--- src/rtl/scoreboard_pkg.sv ---
// Shared constants and helpers for the scoreboard display path.
package scoreboard_pkg;

  localparam logic MODE_MANUAL = 1'b0;
  localparam logic MODE_AUTO   = 1'b1;

  localparam int DEF_NUM_CH = 4;
  localparam int DEF_DATA_W = 4;

  // Index width for n items, never narrower than one bit.
  function automatic int sel_width(input int n);
    return (n > 2) ? $clog2(n) : 1;
  endfunction

endpackage

--- src/rtl/rr_next_sel.sv ---
// Rotated priority search: first enabled channel strictly after ptr, cyclically.
module rr_next_sel
  import scoreboard_pkg::*;
#(
  parameter  int NUM_CH = DEF_NUM_CH,
  localparam int SEL_W  = sel_width(NUM_CH)
) (
  input  logic [SEL_W-1:0]  ptr,
  input  logic [NUM_CH-1:0] ch_en,
  output logic [SEL_W-1:0]  next_idx,
  output logic              any_en,
  output logic              wrapped
);

  // Distance 1..NUM_CH going forward from 'from'; the channel itself is NUM_CH away.
  function automatic int fwd_dist(input int from, input int to);
    return ((to - from + NUM_CH - 1) % NUM_CH) + 1;
  endfunction

  int best_d;

  always_comb begin
    next_idx = ptr;
    best_d   = NUM_CH + 1;
    any_en   = |ch_en;
    for (int i = 0; i < NUM_CH; i++) begin
      if (ch_en[i] && (fwd_dist(int'(ptr), i) < best_d)) begin
        best_d   = fwd_dist(int'(ptr), i);
        next_idx = SEL_W'(i);
      end
    end
    wrapped = any_en && (next_idx <= ptr);
  end

endmodule

--- src/rtl/chan_scan_mux.sv ---
// Registered N:1 channel mux with manual select or auto scan over enabled channels.
module chan_scan_mux
  import scoreboard_pkg::*;
#(
  parameter  int NUM_CH = DEF_NUM_CH,
  parameter  int DATA_W = DEF_DATA_W,
  parameter  int DWELL  = 4,
  localparam int SEL_W  = sel_width(NUM_CH),
  localparam int DW_W   = sel_width(DWELL)
) (
  input  logic                     clk,
  input  logic                     rst,
  input  logic                     mode,
  input  logic [SEL_W-1:0]         man_sel,
  input  logic [NUM_CH-1:0]        ch_en,
  input  logic                     hold,
  input  logic [NUM_CH*DATA_W-1:0] data_in,
  output logic [DATA_W-1:0]        q,
  output logic [SEL_W-1:0]         q_sel,
  output logic                     q_valid,
  output logic                     wrap
);

  logic [SEL_W-1:0]  ptr_q, ptr_d;
  logic [DW_W-1:0]   dwell_q, dwell_d;
  logic [DATA_W-1:0] data_q, data_d;
  logic [SEL_W-1:0]  sel_q, sel_d;
  logic              valid_q, valid_d;
  logic              wrap_q, wrap_d;

  logic [SEL_W-1:0]  next_idx;
  logic              any_en, wrapped;
  logic [DATA_W-1:0] cur_data, man_data;
  logic              cur_en, man_ok;

  rr_next_sel #(.NUM_CH(NUM_CH)) u_next (
    .ptr      (ptr_q),
    .ch_en    (ch_en),
    .next_idx (next_idx),
    .any_en   (any_en),
    .wrapped  (wrapped)
  );

  // Channel lookup by pointer and by manual select; out-of-range selects match nothing.
  always_comb begin
    cur_data = '0;
    cur_en   = 1'b0;
    man_data = '0;
    man_ok   = 1'b0;
    for (int i = 0; i < NUM_CH; i++) begin
      if (ptr_q == SEL_W'(i)) begin
        cur_data = data_in[i*DATA_W +: DATA_W];
        cur_en   = ch_en[i];
      end
      if (man_sel == SEL_W'(i)) begin
        man_data = data_in[i*DATA_W +: DATA_W];
        man_ok   = 1'b1;
      end
    end
  end

  always_comb begin
    ptr_d   = ptr_q;
    dwell_d = dwell_q;
    data_d  = cur_data;
    sel_d   = ptr_q;
    valid_d = cur_en;
    wrap_d  = 1'b0;
    if (mode == MODE_MANUAL) begin
      dwell_d = '0;
      sel_d   = man_sel;
      data_d  = man_ok ? man_data : '0;
      valid_d = man_ok;
      if (man_ok) ptr_d = man_sel;
    end else if (!any_en) begin
      data_d  = '0;
      valid_d = 1'b0;
    end else if (!cur_en || (!hold && (dwell_q == DW_W'(DWELL - 1)))) begin
      // A disabled current channel is skipped at once, even under hold.
      ptr_d   = next_idx;
      dwell_d = '0;
      wrap_d  = wrapped;
    end else if (!hold) begin
      dwell_d = dwell_q + 1'b1;
    end
  end

  always_ff @(posedge clk) begin
    if (rst) begin
      ptr_q   <= '0;
      dwell_q <= '0;
      data_q  <= '0;
      sel_q   <= '0;
      valid_q <= 1'b0;
      wrap_q  <= 1'b0;
    end else begin
      ptr_q   <= ptr_d;
      dwell_q <= dwell_d;
      data_q  <= data_d;
      sel_q   <= sel_d;
      valid_q <= valid_d;
      wrap_q  <= wrap_d;
    end
  end

  assign q       = data_q;
  assign q_sel   = sel_q;
  assign q_valid = valid_q;
  assign wrap    = wrap_q;

endmodule

--- config.mk ---
export PLATFORM = asap7
export DESIGN_NAME = chan_scan_mux
export DESIGN_NICKNAME = d
export VERILOG_FILES = /design/src/rtl/scoreboard_pkg.sv /design/src/rtl/rr_next_sel.sv /design/src/rtl/chan_scan_mux.sv
export SDC_FILE = /design/constraint.sdc
export NUM_CORES = 1
export LEC_CHECK = 0
export BUFFER_PORTS_ARGS = -buffer_cell BUFx2_ASAP7_75t_R
export CORE_ASPECT_RATIO = 1.4
export CORE_MARGIN = 1
export CORE_UTILIZATION = 56
export CORNER = TC
export DETAILED_ROUTE_END_ITERATION = 10
export GPL_ROUTABILITY_DRIVEN = 0
export MAX_ROUTING_LAYER = M5
export PLACE_DENSITY = 0.84
export REMOVE_ABC_BUFFERS = 1
export SYNTH_ARGS = -nofsm -noshare
export SYNTH_HDL_FRONTEND = slang
export SYNTH_SLANG_ARGS = --single-unit
--- constraint.sdc ---
# times in ps, capacitances in fF
create_clock -name clk -period 370 [get_ports clk]
set_input_delay 74 -clock clk [delete_from_list [all_inputs] [get_ports clk]]
set_output_delay 74 -clock clk [all_outputs]
set_load 2 [all_outputs]
--- asap7_excerpts/config.mk ---
# Some lines of asap7/config.mk
# The design's config.mk overrides what is set with ?=.
export DONT_USE_CELLS          = *x1p*_ASAP7* *xp*_ASAP7*
export DONT_USE_CELLS          += SDF* ICG*
export MIN_ROUTING_LAYER       ?= M2
export MIN_CLK_ROUTING_LAYER   ?= M4
export MAX_ROUTING_LAYER       ?= M7
--- asap7_excerpts/tech.lef ---
# Some lines of asap7/lef/asap7_tech_1x_201209.lef
LAYER M1
  TYPE ROUTING ;
  DIRECTION VERTICAL ;
  PITCH 0.036 ;
  WIDTH 0.018 ;
END M1
LAYER M2
  TYPE ROUTING ;
  DIRECTION HORIZONTAL ;
  WIDTH 0.018 ;
  PITCH 0.045 0.036 ;
END M2
LAYER M3
  TYPE ROUTING ;
  DIRECTION VERTICAL ;
  PITCH 0.036 ;
  WIDTH 0.018 ;
END M3
LAYER M4
  TYPE ROUTING ;
  DIRECTION HORIZONTAL ;
  PITCH 0.048 ;
  WIDTH 0.024 ;
END M4
LAYER M5
  TYPE ROUTING ;
  DIRECTION VERTICAL ;
  PITCH 0.048 ;
  WIDTH 0.024 ;
END M5
LAYER M6
  TYPE ROUTING ;
  DIRECTION HORIZONTAL ;
  PITCH 0.064 ;
  WIDTH 0.032 ;
END M6
LAYER M7
  TYPE ROUTING ;
  DIRECTION VERTICAL ;
  PITCH 0.064 ;
  WIDTH 0.032 ;
  TYPE ROUTING ;
  DIRECTION VERTICAL ;
END M7
# Some lines of asap7/lef/asap7sc7p5t_28_R_1x_220121a.lef
SITE asap7sc7p5t
  CLASS CORE ;
  SIZE 0.054 BY 0.270 ;
END asap7sc7p5t
--- asap7_excerpts/setRC.tcl ---
# Some lines of asap7/setRC.tcl
# Resistance in kohm and capacitance in fF, per um of wire. Final timing uses extracted values instead.
set_layer_rc -layer M2 -resistance 4.62311E-02 -capacitance 1.84542E-01
set_layer_rc -layer M3 -resistance 3.63251E-02 -capacitance 1.53955E-01
set_layer_rc -layer M4 -resistance 2.03083E-02 -capacitance 1.89434E-01
set_layer_rc -layer M5 -resistance 1.93005E-02 -capacitance 1.71593E-01
set_layer_rc -layer M6 -resistance 1.18619E-02 -capacitance 1.76146E-01
set_layer_rc -layer M7 -resistance 1.25311E-02 -capacitance 1.47030E-01
set_wire_rc -signal -resistance 3.23151E-02 -capacitance 1.73323E-01
set_wire_rc -clock -resistance 5.13971E-02 -capacitance 1.44549E-01
--- asap7_excerpts/cells.lib ---
/* An excerpt, not the whole library; the values are those that the flow read. Cells: for some kinds
   of gate, the type with the most instances after synthesis. It also covers part of the worst setup
   path after synthesis. Delay tables are given for some arcs of that path, cut to the rows and
   columns near its slews and loads. Where several tables fit an arc's edges, the slowest sets its
   delay; tables that set no delay on this path are left out. All files have the units and
   conditions of the first. Everything else is left out. */
/* asap7/lib/NLDM/asap7sc7p5t_AO_RVT_TT_nldm_211120.lib.gz */
library (asap7sc7p5t_AO_RVT_TT_nldm_211120) {
  delay_model : table_lookup;
  capacitive_load_unit (1,ff);
  leakage_power_unit : "1pW";
  time_unit : "1ps";
  voltage_unit : "1V";
  nom_temperature : 25;
  nom_voltage : 0.7;
  operating_conditions (PVT_0P7V_25C) {
    process : 1;
    temperature : 25;
    voltage : 0.7;
  }
  lu_table_template (delay_template_7x7_x1) {
    variable_1 : input_net_transition;
    variable_2 : total_output_net_capacitance;
  }
  cell (AOI221x1_ASAP7_75t_R) {
    area : 0.20412;
    pin (Y) {
      direction : output;
      function : "(!A1 * !B1 * !C) + (!A1 * !B2 * !C) + (!A2 * !B1 * !C) + (!A2 * !B2 * !C)";
      timing () {
        related_pin : "C";
        timing_sense : negative_unate;
        timing_type : combinational;
        when : "(A1 * !A2 * B1 * !B2)";
        cell_fall (delay_template_7x7_x1) {
          index_1 ("5, 10, 20, 40");
          index_2 ("1.44, 2.88, 5.76");
          values ( \
            "13.8616, 21.1885, 35.474", \
            "15.6095, 22.888, 37.2235", \
            "18.9365, 26.2954, 40.6007", \
            "25.0892, 33.3513, 47.5374" \
          );
        }
      }
    }
    pin (A1) {
      direction : input;
      capacitance : 0.882277;
    }
    pin (A2) {
      direction : input;
      capacitance : 0.835462;
    }
    pin (B1) {
      direction : input;
      capacitance : 0.88196;
    }
    pin (B2) {
      direction : input;
      capacitance : 0.841105;
    }
    pin (C) {
      direction : input;
      capacitance : 0.869254;
    }
  }
}
/* asap7/lib/NLDM/asap7sc7p5t_INVBUF_RVT_TT_nldm_220122.lib.gz */
library (asap7sc7p5t_INVBUF_RVT_TT_nldm_211120) {
  cell (BUFx2_ASAP7_75t_R) {
    area : 0.0729;
    leakage_power () {
      value : 136.426;
    }
    pin (Y) {
      direction : output;
      function : "A";
    }
    pin (A) {
      direction : input;
      capacitance : 0.534279;
    }
  }
  cell (INVx1_ASAP7_75t_R) {
    area : 0.04374;
    leakage_power () {
      value : 51.1588;
    }
    pin (Y) {
      direction : output;
      function : "!A";
    }
    pin (A) {
      direction : input;
      capacitance : 0.619928;
    }
  }
}
/* asap7/lib/NLDM/asap7sc7p5t_OA_RVT_TT_nldm_211120.lib.gz */
library (asap7sc7p5t_OA_RVT_TT_nldm_211120) {
  lu_table_template (delay_template_7x7_x1) {
    variable_1 : input_net_transition;
    variable_2 : total_output_net_capacitance;
  }
  cell (OA211x2_ASAP7_75t_R) {
    area : 0.11664;
    leakage_power () {
      value : 158.446;
    }
    pin (Y) {
      direction : output;
      function : "(A1 * B * C) + (A2 * B * C)";
      timing () {
        related_pin : "C";
        timing_sense : positive_unate;
        timing_type : combinational;
        when : "(A1 * !A2 * B)";
        cell_rise (delay_template_7x7_x1) {
          index_1 ("10, 20, 40");
          index_2 ("1.44, 2.88, 5.76");
          values ( \
            "28.2983, 32.4518, 39.37", \
            "30.1584, 34.3029, 41.2192", \
            "33.4002, 37.5604, 44.5144" \
          );
        }
      }
    }
    pin (A1) {
      direction : input;
      capacitance : 0.488092;
    }
    pin (A2) {
      direction : input;
      capacitance : 0.516908;
    }
    pin (B) {
      direction : input;
      capacitance : 0.393812;
    }
    pin (C) {
      direction : input;
      capacitance : 0.404454;
    }
  }
}
/* asap7/lib/NLDM/asap7sc7p5t_SEQ_RVT_TT_nldm_220123.lib */
library (asap7sc7p5t_SEQ_RVT_TT_nldm_220123) {
  lu_table_template (delay_template_7x7) {
    variable_1 : input_net_transition;
    variable_2 : total_output_net_capacitance;
  }
  cell (DFFHQNx1_ASAP7_75t_R) {
    area : 0.2916;
    leakage_power () {
      value : 229.737;
    }
    pin (QN) {
      direction : output;
      function : "IQN";
      timing () {
        related_pin : "CLK";
        timing_sense : non_unate;
        timing_type : rising_edge;
        cell_fall (delay_template_7x7) {
          index_1 ("5, 10");
          index_2 ("1.44, 2.88, 5.76");
          values ( \
            "50.6291, 58.9449, 71.3712", \
            "52.3665, 60.6831, 73.1098" \
          );
        }
      }
    }
    pin (CLK) {
      direction : input;
      capacitance : 0.474736;
    }
    pin (D) {
      direction : input;
      capacitance : 0.558822;
    }
    ff (IQN,IQNN) {
      clocked_on : "CLK";
      next_state : "!D";
    }
  }
}
/* asap7/lib/NLDM/asap7sc7p5t_SIMPLE_RVT_TT_nldm_211120.lib.gz */
library (asap7sc7p5t_SIMPLE_RVT_TT_nldm_211120) {
  lu_table_template (delay_template_7x7_x1) {
    variable_1 : input_net_transition;
    variable_2 : total_output_net_capacitance;
  }
  cell (NAND2x1_ASAP7_75t_R) {
    area : 0.08748;
    leakage_power () {
      value : 91.2355;
    }
    pin (Y) {
      direction : output;
      function : "(!A) + (!B)";
    }
    pin (A) {
      direction : input;
      capacitance : 0.990183;
    }
    pin (B) {
      direction : input;
      capacitance : 0.990331;
    }
  }
  cell (NAND2x2_ASAP7_75t_R) {
    area : 0.1458;
    pin (Y) {
      direction : output;
      function : "(!A) + (!B)";
      timing () {
        related_pin : "A";
        timing_sense : negative_unate;
        timing_type : combinational;
        cell_rise (delay_template_7x7_x1) {
          index_1 ("20, 40, 80");
          index_2 ("1.44, 2.88");
          values ( \
            "15.6461, 18.69", \
            "21.1904, 25.2834", \
            "28.903, 34.6813" \
          );
        }
      }
    }
    pin (A) {
      direction : input;
      capacitance : 1.92205;
    }
    pin (B) {
      direction : input;
      capacitance : 2.03952;
    }
  }
  cell (OR5x1_ASAP7_75t_R) {
    area : 0.11664;
    pin (Y) {
      direction : output;
      function : "(A) + (B) + (C) + (D) + (E)";
      timing () {
        related_pin : "B";
        timing_sense : positive_unate;
        timing_type : combinational;
        cell_fall (delay_template_7x7_x1) {
          index_1 ("40, 80");
          index_2 ("1.44, 2.88");
          values ( \
            "52.3407, 59.5825", \
            "60.2643, 67.7799" \
          );
        }
      }
    }
    pin (A) {
      direction : input;
      capacitance : 0.516661;
    }
    pin (B) {
      direction : input;
      capacitance : 0.469667;
    }
    pin (C) {
      direction : input;
      capacitance : 0.468006;
    }
    pin (D) {
      direction : input;
      capacitance : 0.468636;
    }
    pin (E) {
      direction : input;
      capacitance : 0.505944;
    }
  }
}
# == Cells and area after synthesis, for the excerpt's cell types ==
# synth_cells_by_type
lib_cell,count,total_area_um2
INVx1,27,1.181
NAND2x1,25,2.187
OA211x2,21,2.449
DFFHQNx1,12,3.499
BUFx2,7,0.510
AOI221x1,1,0.204
NAND2x2,1,0.146
OR5x1,1,0.117
types not in the excerpt (14),42,4.374
all cells,137,14.667

# == Slew, load and delay along the worst setup path after synthesis ==
# No wires, ideal clock.
# synth_path_start
kind,register to register
launch_clk_at_ps,0.0
# synth_arcs
lib_cell,arc,edges,input_transition_ps,load_fF,cell_delay_ps,t_out_ps
DFFHQNx1,CLK to QN,rise to fall,0.0,5.15,67.0,67.0
INVx2,A to Y,fall to rise,49.3,4.93,27.8,94.8
OA211x2,C to Y,rise to rise,32.7,1.43,32.2,127.0
AOI221x1,C to Y,rise to fall,14.5,3.22,26.1,153.1
OR5x1,B to Y,fall to fall,59.9,1.85,58.4,211.4
NAND2x2,A to Y,fall to rise,25.1,0.56,15.0,226.5
# synth_capture
arrival_time_ps,226.5
t_required_ps,349.4
path_slack_ps,122.9

==> results.md <==
* Crit start category: flop
* Crit-path max cell delay at 80 ps
* CP max stage cell: DFFHQNx1
* PwrDens at 6270 mW/mm²
* Drt wl/cell at 1.33 µm
* CP Capture Type: flop
* Crit share post-route at 0.719
* H-tree levels at 1
* Status: completed
* CTS sink count at 12
* Ys Warns at 1
* Synth top area cells: DFFHQNx1 (24%), OA211x2 (17%), NAND2x1 (15%)
* Die area at 50.9 µm²
* Post-route cell area at 17.7 µm²
* Largest net degree at the start of global routing at 19
* Residual DRC at 0
* Critical Path RT at 400 ps
* Vias in the first global route at 1,285
* Synthesis-to-layout area growth at 21.0%
* Cells after Synth at 137
* FMAX at 3760 MHz
* DR vias at 1,204
* First-pass GRT wire length at 505 µm
* Antenna Cells at 0
* Hold Slack at 55.6 ps
* Hold Violations, Final at 0
* Post-layout min period at 266 ps
* Register area share after synthesis at 0.239
* R2r startpoint: ptr_q[1]
* Dpl ws at 98.5 ps
* Total gr overflow at 0
* Top Ports at 34
* Clock root buffer: BUFx2
* Worst path cell trace: INVx2 > OA211x2 > AOI221x1 > OR5x1 > NAND2x2
* TNS Setup at 0 ps
* Final setup fails at 0
* Most frequent cells in the layout: BUFx2 (36), INVx1 (27), NAND2x1 (25)
* Layout Nets at 193
* Clock Skew at 2.22 ps
* Post-Route WL at 277 µm
* TritonCTS Buffers at 3
* Leak at 13.6 nW
* Worst slew pin tran at 75.0 ps
* TritonCTS clock tree: built
* # Post-CTS Setup Buffers at 0
* Critical path class: flop to flop
* Worst-Skew Late Latency at 40 ps
* Leading cell type in the layout, fill and taps excluded: BUFx2
* Delay-heaviest family, CP: flip-flops
* Min-delay src: rst
* CTS resizes at 0
* Initial DRC Count at 23
* Cell count after placement at 206
* Post-DP HPWL at 231 µm
* Flops & latches, synth at 12
* Final worst slack at 104 ps
* Core Area at 25.3 µm²
* Share of layout cells above drive strength 1 at 0.455
* Area after DPL at 17.5 µm²
* Total power at 0.111 mW
* Final ANT Viol Nets at 0
* Worst path bufs/invs at 1
* Hold Path Class: input pin to flop
* Final core occ at 0.700
* Max-cap violations at 0
* Cell area after synthesis at 14.7 µm²
* Max clock buf depth at 2
* Die width at 6.33 µm
* Die span in y at 8.06 µm
* Worst vdd ir at 2.90 mV
* TritonRoute pass-1 iters at 3
* Worst Path Arrival at 296 ps
* Fillers at 168
* DR vias/cell at 5.76
* CP Launch Point: ptr_q[1]
* Port buffer count at 33
* Starting Density at 0.579
* Critical-path maximum fanout at 10
* RSZ-0062 raised after global routing: no
* GRT Resource Usage Total at 0.0934
* Hold_buf cts at 0
* Synth top area share at 0.239
* Max-slew violation count at 0
* Area leader, netlist: DFFHQNx1
* Synth unique cells at 22
* Rows at 22
* Non-filler cells, final at 209
* Mean post-synth cell area at 0.107 µm²
* Slew Limit Headroom at 0.766
* Reg clk slew, reported paths at 20 ps
area by class of cell:
class / instances / area (µm²) / share of cell area
flip-flops and latches: 12 / 3.50 / 0.197
repair buffers: 34 / 2.49 / 0.141
clock buffers: 3 / 0.219 / 0.0123
well taps: 44 / 1.28 / 0.0723
inverters: 28 / 1.24 / 0.0698
multi-input cells: 88 / 9.01 / 0.508
synth_stat cells (all sizes together):
library cell  number
OR4                1
AND2               3
OA33               3
NAND2             26
AO21               5
OR5                1
OR2                5
NOR2               5
AOI21              6
DFFHQN            12
OA21               4
OA211             21
OAI21              2
BUF                9
OR3                4
INV               28
AOI221             1
AND4               1
flip-flops by register name, indices dropped and copies added (netlist names):
| register | cells |
|---|---|
| q_valid | 1 |
| q_sel | 2 |
| dwell_q | 2 |
| wrap | 1 |
| ptr_q | 2 |
| q | 4 |
power breakdown:
group          switching [mW]  internal, mW
Clock                  0.0114       0.00837
Combinational          0.0227        0.0231
Sequential            0.00299        0.0427
worst paths after layout:
kind                              endpoint  slack (ps)  cells after the start
worst max-delay path              ptr_q[1]         104                      5
worst min-delay path                  q[3]          56                      2
worst max register to register    ptr_q[1]         104                      5
worst min register to register  dwell_q[1]          81                      2
cells by family after synthesis:
family | share of synthesized area
and+or+nand+nor | 0.282
buffers and inverters | 0.147
DFF | 0.239
AOI/OAI and AO/OA | 0.332
routing by layer:
layer  wire (µm)  vias up  part of all wire  GRT usage
M1             -      515                 -          -
M2           101      618              0.36      0.142
M3           147       51              0.53      0.159
M4            12       20             0.043     0.0105
M5            15        0             0.054     0.0342
M6             0        0                 0          -
M7             0        -                 0          -
Note: power is estimated with default switching activity, not from simulation.
